$ cat src/rtl/fifo_pkg.sv
// fifo_pkg: shared FIFO geometry defaults, word type and the inverter client helper.
//   DWIDTH - data word width
//   DEPTH  - number of FIFO entries (power of two, >= 2)
//   AWIDTH - pointer width, log2(DEPTH)
package fifo_pkg;
    localparam int DWIDTH = 16;
    localparam int DEPTH  = 16;
    localparam int AWIDTH = 4;

    typedef logic [DWIDTH-1:0] word_t;

    // Transformation applied by the inverter client sitting between two FIFOs.
    function automatic word_t invert_word(input word_t w);
        return ~w;
    endfunction
endpackage

$ cat src/rtl/fifo_mem.sv
// fifo_mem: DEPTH x DWIDTH register array, one synchronous write port, one synchronous read port.
//   clk     - clock
//   we_i    - write enable; wdata_i stored at waddr_i on the rising edge
//   waddr_i - write address
//   wdata_i - write data
//   re_i    - read enable; entry at raddr_i captured into rdata_o on the rising edge
//   raddr_i - read address
//   rdata_o - registered read data, held while re_i is low
// Storage has no reset; a read and write to the same address return the old entry.
module fifo_mem
    import fifo_pkg::*;
#(
    parameter int DWIDTH = fifo_pkg::DWIDTH,
    parameter int DEPTH  = fifo_pkg::DEPTH,
    parameter int AWIDTH = fifo_pkg::AWIDTH
) (
    input  logic              clk,
    input  logic              we_i,
    input  logic [AWIDTH-1:0] waddr_i,
    input  logic [DWIDTH-1:0] wdata_i,
    input  logic              re_i,
    input  logic [AWIDTH-1:0] raddr_i,
    output logic [DWIDTH-1:0] rdata_o
);
    logic [DWIDTH-1:0] mem_q [DEPTH];

    always_ff @(posedge clk) begin
        if (we_i) mem_q[waddr_i] <= wdata_i;
        if (re_i) rdata_o <= mem_q[raddr_i];
    end
endmodule

$ cat src/rtl/fifo_buffer.sv
// fifo_buffer: synchronous FIFO with one-cycle registered read data and sticky overflow/underflow flags.
//   clk     - clock, all state updates on rising edge
//   rst     - asynchronous active-high reset
//   wr_i    - write request, di_i pushed on this edge when accepted
//   di_i    - write data
//   rd_i    - read request, head popped on this edge when accepted
//   do_o    - read data, valid the cycle after an accepted read, held otherwise
//   empty_o - count is 0
//   full_o  - count is DEPTH
//   count_o - number of stored entries
//   ovf_o   - sticky: write attempted while full without a simultaneous read
//   udf_o   - sticky: read attempted while empty
module fifo_buffer
    import fifo_pkg::*;
#(
    parameter int DWIDTH = fifo_pkg::DWIDTH,
    parameter int DEPTH  = fifo_pkg::DEPTH,
    parameter int AWIDTH = fifo_pkg::AWIDTH
) (
    input  logic              clk,
    input  logic              rst,
    input  logic              wr_i,
    input  logic [DWIDTH-1:0] di_i,
    input  logic              rd_i,
    output logic [DWIDTH-1:0] do_o,
    output logic              empty_o,
    output logic              full_o,
    output logic [AWIDTH:0]   count_o,
    output logic              ovf_o,
    output logic              udf_o
);
    localparam logic [AWIDTH:0] FULL_CNT = (AWIDTH+1)'(DEPTH);

    logic [AWIDTH-1:0] wptr_q, wptr_d, rptr_q, rptr_d;
    logic [AWIDTH:0]   count_q, count_d;
    logic              ovf_q, ovf_d, udf_q, udf_d;
    logic              rd_seen_q, rd_seen_d;
    logic              do_wr, do_rd;
    logic [DWIDTH-1:0] mem_rdata;

    assign empty_o = count_q == '0;
    assign full_o  = count_q == FULL_CNT;
    assign count_o = count_q;
    assign ovf_o   = ovf_q;
    assign udf_o   = udf_q;

    // A full FIFO still accepts a write when a read frees the head slot in the same edge.
    assign do_wr = wr_i & (~full_o | rd_i);
    assign do_rd = rd_i & ~empty_o;

    always_comb begin
        wptr_d    = do_wr ? wptr_q + 1'b1 : wptr_q;
        rptr_d    = do_rd ? rptr_q + 1'b1 : rptr_q;
        count_d   = count_q + (AWIDTH+1)'(do_wr) - (AWIDTH+1)'(do_rd);
        ovf_d     = ovf_q | (wr_i & full_o & ~rd_i);
        udf_d     = udf_q | (rd_i & empty_o);
        rd_seen_d = rd_seen_q | do_rd;
    end

    always_ff @(posedge clk or posedge rst) begin
        if (rst) begin
            wptr_q    <= '0;
            rptr_q    <= '0;
            count_q   <= '0;
            ovf_q     <= 1'b0;
            udf_q     <= 1'b0;
            rd_seen_q <= 1'b0;
        end else begin
            wptr_q    <= wptr_d;
            rptr_q    <= rptr_d;
            count_q   <= count_d;
            ovf_q     <= ovf_d;
            udf_q     <= udf_d;
            rd_seen_q <= rd_seen_d;
        end
    end

    // The memory read register has no reset, so do_o is masked to zero until the
    // first accepted read after reset; this gives an asynchronous clear of do_o.
    assign do_o = rd_seen_q ? mem_rdata : '0;

    fifo_mem #(
        .DWIDTH (DWIDTH),
        .DEPTH  (DEPTH),
        .AWIDTH (AWIDTH)
    ) u_mem (
        .clk     (clk),
        .we_i    (do_wr),
        .waddr_i (wptr_q),
        .wdata_i (di_i),
        .re_i    (do_rd),
        .raddr_i (rptr_q),
        .rdata_o (mem_rdata)
    );
endmodule

$ cat config.mk
export PLATFORM = ihp-sg13g2
export DESIGN_NAME = fifo_buffer
export DESIGN_NICKNAME = d
export VERILOG_FILES = /design/src/rtl/fifo_pkg.sv /design/src/rtl/fifo_mem.sv /design/src/rtl/fifo_buffer.sv
export SDC_FILE = /design/constraint.sdc
export NUM_CORES = 1
export LEC_CHECK = 0
export ABC_AREA = 1
export BUFFER_PORTS_ARGS = -buffer_cell sg13g2_buf_2
export CORE_UTILIZATION = 50
export DETAILED_ROUTE_END_ITERATION = 10
export PLACE_DENSITY = 0.75
export SETUP_SLACK_MARGIN = 0.3
export SLEW_MARGIN = 20
export SYNTH_ARGS = -nofsm -noshare
export SYNTH_HDL_FRONTEND = slang
export SYNTH_SLANG_ARGS = --single-unit
$ cat constraint.sdc
create_clock -name clk -period 3.7 [get_ports clk]
set_input_delay 0.185 -clock clk [delete_from_list [all_inputs] [get_ports clk]]
set_output_delay 0.185 -clock clk [all_outputs]
set_load 0.05 [all_outputs]
[Yosys cells after proc, flatten, opt, wreduce, memory -nomap -nowiden]
Memories as Yosys holds them, arrays and structs flattened. A register that Yosys moved wholly into a read port is not among the register bits.
Index checks and enable logic that the tools add are counted.
Operators by class
  $mul: 0
  divide/modulo/power cells: 0
  mux-type cells: 3
  magnitude comparators: 0
  $add $sub $neg: 4
  eq/ne operators: 1
  shift operators: 0
  reductions and logical operators: 1
  bitwise operators: 12
Operator list (number)
  two-way mux 16 bit: 1
  adder 4 x 1 -> 4 bit (second input constant): 2
  adder 5 x 1 -> 5 bit: 1
  AND 1 bit: 5
  == test 5 bit (second input constant): 1
  logical NOT 5 bit: 1
  subtractor 5 x 1 -> 5 bit: 1
  bitwise OR 1 bit: 4
  NOT 1 bit: 3
  two-way mux 1 bit: 2
Storage, ports and cells
  memories: 1
  word-level logic and storage cells: 28
  input port bits: 20
  register bits: 16
  latch bits: 0
  memory bits (read-only): 0
  RAM bits: 256
Memories
  u_mem.mem_q: depth 16, bits a word 16, rd ports 1, clocked after memory_dff 1, write ports 1, line fifo_mem.sv:25  | logic [DWIDTH-1:0] mem_q [DEPTH];

[Longest topological paths before layout]
Gate-level depths: netlist of run 1.
  depth after elaboration: 6
  depth in mapped cells: 11
  mapped depth without buffers: 11

[Cells and area by module]
A second synthesis of run 1 with hierarchy kept.
Second synthesis, totals
  cell total of the unflattened synthesis: 1727
  area, all modules: 26677.1 µm²
Modules (own cells, without submodules)
  fifo_mem: area each 25071.4 µm², seq. area each 13325.0 µm², times used 1, cells each 1609
  fifo_buffer: area each 1605.7 µm², seq. area each 783.8 µm², times used 1, cells each 118

[Least setup slack after synthesis of run 1]
No wires, ideal clock.
  path type: register to register
  start: register count_q[1], in the netlist count_o[1]
  end: memory u_mem.mem_q[4][10]
  setup slack: 2.269 ns
  clock period less this slack: 1.431 ns
  setup time: 0.128 ns
  path buffers: 2
  stages on the path, launching flop included: 9
  data arrival time: 1.303 ns
  path through: dfrbpq_1 > nor3_1 > nand4_1 > nand2_1 > buf_8 > nor3_1 > nand2_2 > buf_8 > o21ai_1
On the way
  cells in the longest elaborated chain, start to end: 6
Ends and longest elaborated chain
  start, declared: line fifo_buffer.sv:35  | logic [AWIDTH:0] count_q, count_d;
  start signal, assigned: line fifo_buffer.sv:71  | count_q <= count_d;
  == test 5 bit: line fifo_buffer.sv:42  | assign full_o = count_q == FULL_CNT;
  NOT 1 bit: line fifo_buffer.sv:48  | assign do_wr = wr_i & (~full_o | rd_i);
  bitwise OR 1 bit: line fifo_buffer.sv:48
  AND 1 bit: line fifo_buffer.sv:48
  two-way mux 1 bit: line fifo_mem.sv:28  | if (we_i) mem_q[waddr_i] <= wdata_i;
  two-way mux 1 bit (implied by the code): line fifo_mem.sv:28
  end, declared: line fifo_mem.sv:25
Every way passes these cells.

[Final worst setup path of run 1]
  start: register count_q[1], in the netlist count_o[1]
  end: memory u_mem.mem_q[11][9]
The elaborated chain is that of the path after synthesis.

==> results of run 1 <==
flip-flops by register name (all words and copies together), names as in the netlist:
name and flops:
udf_o 1, count_o 5, rd_seen_q 1, wptr_q 4, rptr_q 4, u_mem.mem_q 256
u_mem.rdata_o 16, ovf_o 1
metal layers:
metal / share of wire / wire length, um / up-vias
Metal1: - / - / 5758
Metal3: 0.46 / 23900 / 285
Metal4: 0.038 / 1970 / 4
Metal2: 0.50 / 25600 / 5278
Metal5: 0.0028 / 145 / -
cell usage in the layout (no fill, tap or decap), types with 2 or more instances in the layout:
| cell type | count |
|---|---|
| buf_8 | 9 |
| nand3_1 | 146 |
| a221oi_1 | 10 |
| buf_1 | 171 |
| a21oi_1 | 58 |
| a22oi_1 | 17 |
| inv_1 | 57 |
| buf_16 | 40 |
| buf_2 | 44 |
| nand4_1 | 4 |
| a21o_1 | 13 |
| xnor2_1 | 9 |
| o21ai_1 | 277 |
| nand2_1 | 330 |
| nor3_1 | 3 |
| dfrbpq_1 | 288 |
| tiehi | 272 |
| nand2_2 | 16 |
| nor2b_1 | 3 |
| nor2_1 | 15 |
| nor3_2 | 3 |
| and2_1 | 2 |
| nand2b_1 | 111 |
cell families after synthesis:
logic type | count (synthesis) | share of synthesized area
simple gates | 636 | 0.209
buf+inv | 177 | 0.0758
compound gates | 375 | 0.142
xor+xnor | 9 | 0.00525
other cells | 1 | 0.000292
flops | 288 | 0.567
layout make-up:
cell class              count  area (um^2)
multi-input cells        1020         8880
tie cells                 272         1970
inverters                  59          328
fillers                  2528        19900
repair buffers            215         1640
flip-flops and latches    288        14100
clock buffers              49         2030
worst max-delay path: cells and delay by family (launching register included):
kind	cells	cell delay, ns
buf+inv	3	0.64
simple gates	6	1.04
compound gates	1	0.05
flops	1	0.23
through the flow:
step	util	cell area [um^2]	hold WS [ns]
after global routing	0.593	29000	0.0515
final	0.593	29000	0.0685
after global placement	0.551	26900	0.275
after floorplan	-	26800	0.265
after CTS	0.593	29000	0.0431
after detailed placement	0.551	26900	0.279
report_power, final:
| group | internal (uW) | total, uW | switching (uW) |
|---|---|---|---|
| Sequential | 6220 | 6790 | 572 |
| Combinational | 1180 | 3200 | 2010 |
| Clock | 1740 | 2670 | 923 |
| Total | 9140 | 12700 | 3510 |
worst max-delay path by stage:
stage | startpoint | endpoint | slack (ns) | depth (start not counted)
final | count_o[1]$_DFF_PP0_ | u_mem.mem_q[11][9]$_DFFE_PP_ | 1.61 | 10
after CTS | count_o[1]$_DFF_PP0_ | u_mem.mem_q[11][13]$_DFFE_PP_ | 1.65 | 10
after floorplan | count_o[1]$_DFF_PP0_ | u_mem.mem_q[4][10]$_DFFE_PP_ | 2.27 | 8
after detailed placement | count_o[1]$_DFF_PP0_ | u_mem.mem_q[11][9]$_DFFE_PP_ | 1.67 | 10
after global routing | count_o[1]$_DFF_PP0_ | u_mem.mem_q[11][13]$_DFFE_PP_ | 1.44 | 10
after global placement | count_o[1]$_DFF_PP0_ | u_mem.mem_q[11][5]$_DFFE_PP_ | 1.75 | 10
==> results.ini, run 1 <==
[outcome]
status=complete, no violations

[cts]
postCtsSetupRepairBufs=0
hold_buffers=0
cts_max_path_buffers=3
clock-root-buffer=buf_8
numCtsBuffers=45
tritoncts=done
clkTransAtPathRegs_ns=0.03
clock_sinks=288
cts-resized-gates=0
htreeDepth=3
insertion_delay_ns=0.31

[floorplan]
die_w_um=258
floorplan.initialDensity=0.509
dieHeight_um=258
num_rows=58
taps=0
coreArea_um2=48800
dieArea_um2=66600
io_pins=45

[route]
drc=0
viasPerCell=5.95
drtIter0Drc=618
firstDrtPassIters=5
ant_nets=0
route.detailed.wl_per_inst_um=27.2
vias=11300
wirelength_mm=51.7

[grt]
first_global_vias=11100
metal2_usage=0.238
grt_busiest_layer=Metal2
grt_pass1_wl_mm=78.7
antenna_found_initial=0
metal4_usage=0.00240
grt_overflow=0
grt_max_degree=9
metal3_usage=0.170
grtUsageTotal=0.101

[worst_setup_path]
critPathRequiredTime_ns=3.87
setup.worst_path.class=register to register
ff2ff_path_depth=10
critPathSlowestCell=dfrbpq_1
max_stage_delay_ns=0.23
r2r_start=count_o[1]$_DFF_PP0_
timing.critical_path.mode_cell=buf_1
reg2reg_to=u_mem.mem_q[11][9]$_DFFE_PP_
rrSetupSlack_ns=1.61
cp.arrival_ns=2.26
end_kind=register
critPathMaxFanout=8
cp-start-kind=register
path_cells=nor3_1, nand4_1, nand2_1, nor3_2, nand2_2, buf_1, buf_1, buf_1, nand2_1, o21ai_1

[min_path]
hold_end=u_mem.mem_q[8][9]$_DFFE_PP_
min_path_cells=3
hold_class=primary input to register
min_from=di_i[9]

[yosys]
synth-seq-area-share=0.567
synth_area_um2=24900
synth_cells=1486
synth_top_area_cell=dfrbpq_1
yosysMostFrequentCell=nand2_1
synth_area_leaders=dfrbpq_1, o21ai_1, nand2_1
ys.flop_type=dfrbpq_1
postSynthAreaPerCell_um2=16.7
yosysWarnings=1
ys_types=28
ys_ff_latch=288
synth_common_cells=nand2_1, dfrbpq_1, o21ai_1, nand3_1, nand2b_1
synth_top_area_frac=0.567

[placement]
port_buffers=44
dp.final_hpwl_mm=38.8
gp_congestion=0.476
placed_cells=1854
dp_slack_ns=1.67

[sta]
fmax_mhz=478
finalSetupViolCount=0
rsz0062_at_grt=false
hold_viol=0
drv_fanout=0
tightest_slew_ns=0.315
relSlewSlack=0.874
period_needed_ns=2.09
worst_slack_ns=1.61
fin_crit_sh=0.565
clock-skew-final_ns=0.00789
drv_slew=0
setup_tns_ns=0

[cells_and_area]
diodes=0
final_nets=1921
synthToLayoutAreaGrowth_pct=16.4
fin_cells=1903
drive_above_1_share=0.0610

[pwr]
power_density_nw_per_um2=437
total_leakage_power_uw=1.41
power.total_uw=12700
ir_drop_uv=13800

[run]
cap_violations=0

(Power assumes the default switching activity.)
==> run 2: changes to the inputs <==
--- a/config.mk
+++ b/config.mk
@@ -5,7 +5,7 @@
 export SDC_FILE = /design/constraint.sdc
 export NUM_CORES = 1
 export LEC_CHECK = 0
-export ABC_AREA = 1
+export ABC_AREA = 0
 export BUFFER_PORTS_ARGS = -buffer_cell sg13g2_buf_2
 export CORE_UTILIZATION = 50
 export DETAILED_ROUTE_END_ITERATION = 10
==> constraint.sdc (replaced) <==
create_clock -name clk -period 2.1 [get_ports clk]
set_input_delay 0.105 -clock clk [delete_from_list [all_inputs] [get_ports clk]]
set_output_delay 0.105 -clock clk [all_outputs]
set_load 0.05 [all_outputs]
==> run 2 against run 1 <==
Compared with the run above:
- sequential share of layout area is 0.31 points higher
- sequential power is 78% higher
- total power is 82% higher
- global-route usage is 1.5 points lower
- synthesized cell count is 39% lower
- routed wire length is 18% lower
- critical path type unchanged
- largest power group unchanged
- highest routed layer is now Metal4
==> results.ini, run 2 <==
[outcome]
status=complete, no violations

[yosys]
yosysWarnings=1
synth_area_leaders=dfrbpq_1, mux2_1, mux4_1
synth_compound_area_frac=0.0207
synth.mux.area_fraction=0.305
ys_types=30
postSynthAreaPerCell_um2=27.2
synth_top_area_cell=dfrbpq_1
synth_cells=900
synth-seq-area-share=0.577
ys_ff_latch=288
synth_area_um2=24400
synth_top_area_frac=0.577
yosysMostFrequentCell=dfrbpq_1
synth_comb_area_leader=multiplexers
synth_xor_area_frac=0.00713
ys.flop_type=dfrbpq_1
synth_common_cells=dfrbpq_1, mux2_1, mux4_1, buf_1, nor2_1
yosys.area_share.simple=0.0377

[grt]
grt_overflow=0
grt_pass1_wl_mm=64.8
first_global_vias=8533
antenna_found_initial=0
grtUsageTotal=0.0866
grt_max_degree=9

[worst_setup_path]
timing.critical_path.mode_cell=buf_1
cp-start-kind=register
max_stage_delay_ns=0.32
rrSetupSlack_ns=0.43
reg2reg_to=u_mem.mem_q[11][4]$_DFFE_PP_
r2r_start=count_o[2]$_DFF_PP0_
path_cells=nor4_2, buf_1, buf_2, and2_1, nor3_1, buf_1, mux2_1
cp.arrival_ns=1.85
critPathMaxFanout=8
end_kind=register
setup.worst_path.class=register to register
critPathSlowestCell=buf_1
ff2ff_path_depth=7
critPathRequiredTime_ns=2.29

[cells_and_area]
largest_register_ff_count=256
diodes=0
drive_above_1_share=0.0960
final_common_cell=dfrbpq_1
synthToLayoutAreaGrowth_pct=17.7
final_nets=1309
mostFrequentLayoutCells=dfrbpq_1, mux2_1, tiehi, buf_1, mux4_1
regMostFlops=u_mem.mem_q

[cts]
clock-root-buffer=buf_8
insertion_delay_ns=0.31
htreeDepth=3
clock_sinks=288
clkTransAtPathRegs_ns=0.03
numCtsBuffers=45
cts_max_path_buffers=3
tritoncts=done

[min_path]
hold_end=u_mem.mem_q[12][5]$_DFFE_PP_
min_from=di_i[5]
hold_class=primary input to register
min_path_cells=2

[sta]
tightest_slew_ns=0.470
relSlewSlack=0.813
drv_slew=0
setup_tns_ns=0
period_needed_ns=1.67
hold_viol=0
whs_ns=0.0290
rsz0062_at_grt=false
drv_fanout=0
fin_crit_sh=0.794
fmax_mhz=600
clock-skew-final_ns=0.00645
finalSetupViolCount=0

[pwr]
power_density_nw_per_um2=802
total_leakage_power_uw=1.44
ir_drop_uv=13000

[route]
wl_metal3_mm=19.7
route.detailed.wl_per_inst_um=33.0
drtIter0Drc=383
wirelength_mm=42.6
wl_metal2_mm=22.1
viasPerCell=6.03
drc=0
firstDrtPassIters=4
vias=7780
dr_wl_metal4_um=701
ant_nets=0

[floorplan]
taps=0
floorplan.initialDensity=0.505
dieArea_um2=65600
coreArea_um2=48400
num_rows=58
io_pins=45
die_w_um=256
dieHeight_um=256

[placement]
dp.final_hpwl_mm=31.0
gp_congestion=0.460
port_buffers=44

[run]
cap_violations=0

## run 2: cells by family after synthesis
group           Yosys count
compound gates           44
xor+xnor                 12
buf+inv                 109
flops                   288
mux                     338
other cells               1
simple gates            108
## run 2: critical path: cells and delay by family, from the launching register on
kind	cells	cell delay [ns]
buffers and inverters	3	0.56
flip-flops	1	0.26
AND/OR/NAND/NOR	3	0.49
multiplexers	1	0.22
## run 2: cell type report
| class | instances | area [um^2] |
|---|---|---|
| multi-input combinational | 502 | 9060 |
| inverter | 5 | 27.2 |
| tie | 272 | 1970 |
| clock buffer | 49 | 2030 |
| sequential | 288 | 14100 |
| fill | 2300 | 19600 |
| timing repair buffer | 175 | 1570 |
## run 2: through the flow
| stage | setup slack (ns) | cell area (um^2) | utilization | power (uW) | std cells |
|---|---|---|---|---|---|
| global route | 0.302 | 28800 | 0.594 | 24000 | 1291 |
| detailed placement | 0.181 | 26600 | 0.549 | 18400 | 1232 |
| CTS | 0.362 | 28800 | 0.594 | 23200 | 1291 |
| floorplan | 0.766 | 26400 | - | 16900 | 1171 |
| finish | 0.433 | 28800 | 0.594 | 23100 | 1291 |
| global placement | 0.166 | 26600 | 0.549 | 18300 | 1232 |
## run 2: what timing repair did
action,CTS,global route
endpoints found under the hold margin,12,0
resized for setup,1,3
setup buffers,0,0
endpoints found under the setup margin,11,27
hold buffers,10,0
## run 2: report_power, final
part | switching, uW | internal (uW)
clock | 1600 | 3070
sequential | 1030 | 11100
combinational | 2540 | 3720
## run 2: worst max-delay path by stage
| stage | from | to | cells past startpoint |
|---|---|---|---|
| floorplan | count_o[2]$_DFF_PP0_ | u_mem.mem_q[4][10]$_DFFE_PP_ | 8 |
| global placement | wptr_q[0]$_DFFE_PP0P_ | u_mem.mem_q[10][15]$_DFFE_PP_ | 5 |
| detailed placement | wptr_q[0]$_DFFE_PP0P_ | u_mem.mem_q[10][15]$_DFFE_PP_ | 5 |
| CTS | count_o[2]$_DFF_PP0_ | u_mem.mem_q[13][5]$_DFFE_PP_ | 7 |
| global route | count_o[2]$_DFF_PP0_ | u_mem.mem_q[11][12]$_DFFE_PP_ | 7 |
| finish | count_o[2]$_DFF_PP0_ | u_mem.mem_q[11][4]$_DFFE_PP_ | 7 |
## run 2: per-layer routing
| metal | vias to the layer above | track usage | share of wire |
|---|---|---|---|
| Metal1 | 4059 | - | - |
| Metal2 | 3624 | 0.209 | 0.52 |
| Metal3 | 97 | 0.144 | 0.46 |
| Metal4 | 0 | 0 | 0.016 |
| Metal5 | - | 0 | 0 |
==> run 3: changes to the inputs <==
--- a/config.mk
+++ b/config.mk
@@ -5,11 +5,11 @@
 export SDC_FILE = /design/constraint.sdc
 export NUM_CORES = 1
 export LEC_CHECK = 0
-export ABC_AREA = 0
+export ABC_AREA = 1
 export BUFFER_PORTS_ARGS = -buffer_cell sg13g2_buf_2
 export CORE_UTILIZATION = 50
 export DETAILED_ROUTE_END_ITERATION = 10
-export PLACE_DENSITY = 0.75
+export PLACE_DENSITY = 0.78
 export SETUP_SLACK_MARGIN = 0.3
 export SLEW_MARGIN = 20
 export SYNTH_ARGS = -nofsm -noshare
==> constraint.sdc (replaced) <==
create_clock -name clk -period 1.5 [get_ports clk]
set_input_delay 0.075 -clock clk [delete_from_list [all_inputs] [get_ports clk]]
set_output_delay 0.075 -clock clk [all_outputs]
set_load 0.05 [all_outputs]
==> run 3 against run 2 <==
Compared with the run above:
- the flow now finishes with violations (negative setup slack)
- sequential share of layout area fell by 9.6 points
- cell count rose by 61%
- critical endpoint is now u_mem.mem_q[1][1]$_DFFE_PP_
- highest routed layer is now Metal5
- register-to-register slack got worse by 0.52 ns
- non-clock buffer count rose by 220
- combinational power rose by 100%
==> results.ini, run 3 (same netlist as run 1, synthesis figures left out) <==
[sta]
worst_slack_ns=-0.0852
drv_fanout=0
period_needed_ns=1.59
relSlewSlack=0.854
hold_viol=0
tightest_slew_ns=0.366
rsz0062_at_grt=true
finalSetupViolCount=28
fmax_mhz=631
setup_tns_ns=-1.17
clock-skew-final_ns=0.00906
whs_ns=0.0221
drv_slew=0
fin_crit_sh=1.06

[route]
viasPerCell=6.66
firstDrtPassIters=5
drtIter0Drc=1395
dr_wl_metal4_mm=9.20
wl_metal2_mm=35.2
wl_metal3_mm=27.8
drc=0
vias=13900
ant_nets=0
wirelength_mm=72.3
route.detailed.wl_per_inst_um=34.7
top_layer=Metal5

[worst_setup_path]
critPathMaxFanout=6
setup.worst_path.class=register to register
end_kind=register
cp-start-kind=register
critPathRequiredTime_ns=1.66
cp.arrival_ns=1.74

[cells_and_area]
utilization=0.733
final_nets=2101
diodes=0
regMostFlops=u_mem.mem_q
drive_above_1_share=0.249
largest_register_ff_count=256
final_common_cell=dfrbpq_1
mostFrequentLayoutCells=dfrbpq_1, o21ai_1, tiehi, nand2_1, nand2_2
synthToLayoutAreaGrowth_pct=43.9

[cts]
cts_max_path_buffers=3
clock-root-buffer=buf_8
insertion_delay_ns=0.32
clock_sinks=288
htreeDepth=3
numCtsBuffers=45
tritoncts=done
clkTransAtPathRegs_ns=0.03

[min_path]
hold_class=primary input to register

[placement]
dp_slack_ns=-0.0154
port_buffers=44
dp.final_hpwl_mm=38.3
gp_congestion=0.459

[pwr]
power_density_nw_per_um2=1020
ir_drop_uv=20200
total_leakage_power_uw=1.21

[grt]
antenna_found_initial=0
grtUsageTotal=0.122
grt_pass1_wl_mm=94.5
grt_max_degree=9
grt_overflow=0
first_global_vias=12800

[floorplan]
dieArea_um2=66600
io_pins=45
floorplan.initialDensity=0.509
taps=0
dieHeight_um=258
die_w_um=258
num_rows=58
coreArea_um2=48800

[run]
cap_violations=0

[outcome]
status=finished, violations left
violations=negative setup slack

==> run 3: layer usage <==
metal | global-route usage | vias to the layer above
Metal5 | 0 | -
Metal1 | - | 6136
Metal3 | 0.178 | 1107
Metal2 | 0.310 | 6587
Metal4 | 0.0152 | 33
==> run 3: worst max-delay path, cell delays in order, from the launching register on <==
cell and delay [ns]:
dfrbpq_2 0.20, inv_4 0.04, nand4_1 0.05, buf_1 0.09, nand2_2 0.10, buf_8 0.10
buf_8 0.07, nor3_2 0.15, buf_2 0.14, nand2_2 0.10, buf_8 0.14, buf_16 0.09
o21ai_1 0.15
==> run 3: final cells by class <==
cell class,count,area (um^2)
Clock buffer,49,2030
Fill cell,1782,13000
Inverter,59,359
Multi-Input combinational cell,1020,9480
Sequential cell,288,14100
Tie cell,272,1970
Timing Repair Buffer,395,7840
==> run 3: through the flow <==
stage | cells | area (um^2) | power [uW]
2_1_floorplan | 1757 | 26900 | 22100
3_3_place_gp | 1895 | 27700 | 24700
3_5_place_dp | 1895 | 27700 | 25100
4_1_cts | 2045 | 33600 | 33600
5_1_grt | 2083 | 35800 | 37800
6_report | 2083 | 35800 | 36600
==> run 3: worst paths after layout <==
kind | startpoint | to | slack [ns] | depth (start not counted)
setup / recovery | count_o[0]$_DFF_PP0_ | u_mem.mem_q[1][1]$_DFFE_PP_ | -0.09 | 12
hold / removal | di_i[10] | u_mem.mem_q[12][10]$_DFFE_PP_ | 0.02 | 3
setup reg to reg | count_o[0]$_DFF_PP0_ | u_mem.mem_q[1][1]$_DFFE_PP_ | -0.09 | 12
hold reg to reg | u_mem.mem_q[9][10]$_DFFE_PP_ | u_mem.mem_q[9][10]$_DFFE_PP_ | 0.29 | 2
max in group asynchronous | rst | rptr_q[1]$_DFFE_PP0P_ | 0.73 | 4
min in group asynchronous | rst | count_o[0]$_DFF_PP0_ | 0.39 | 3
==> run 3: repair_timing <==
action | 4_1_cts | 5_1_grt
hold buffers | 5 | 0
gates resized for setup | 400 | 208
endpoints found under the setup margin | 281 | 295
pin swaps | 34 | 54
endpoints found under the hold margin | 7 | 0
setup buffers | 96 | 38
==> run 3: report_power, final <==
group,internal (uW),switching (uW),total (uW)
Sequential,15400,1760,17100
Combinational,6010,6810,12800
Clock,4300,2390,6690
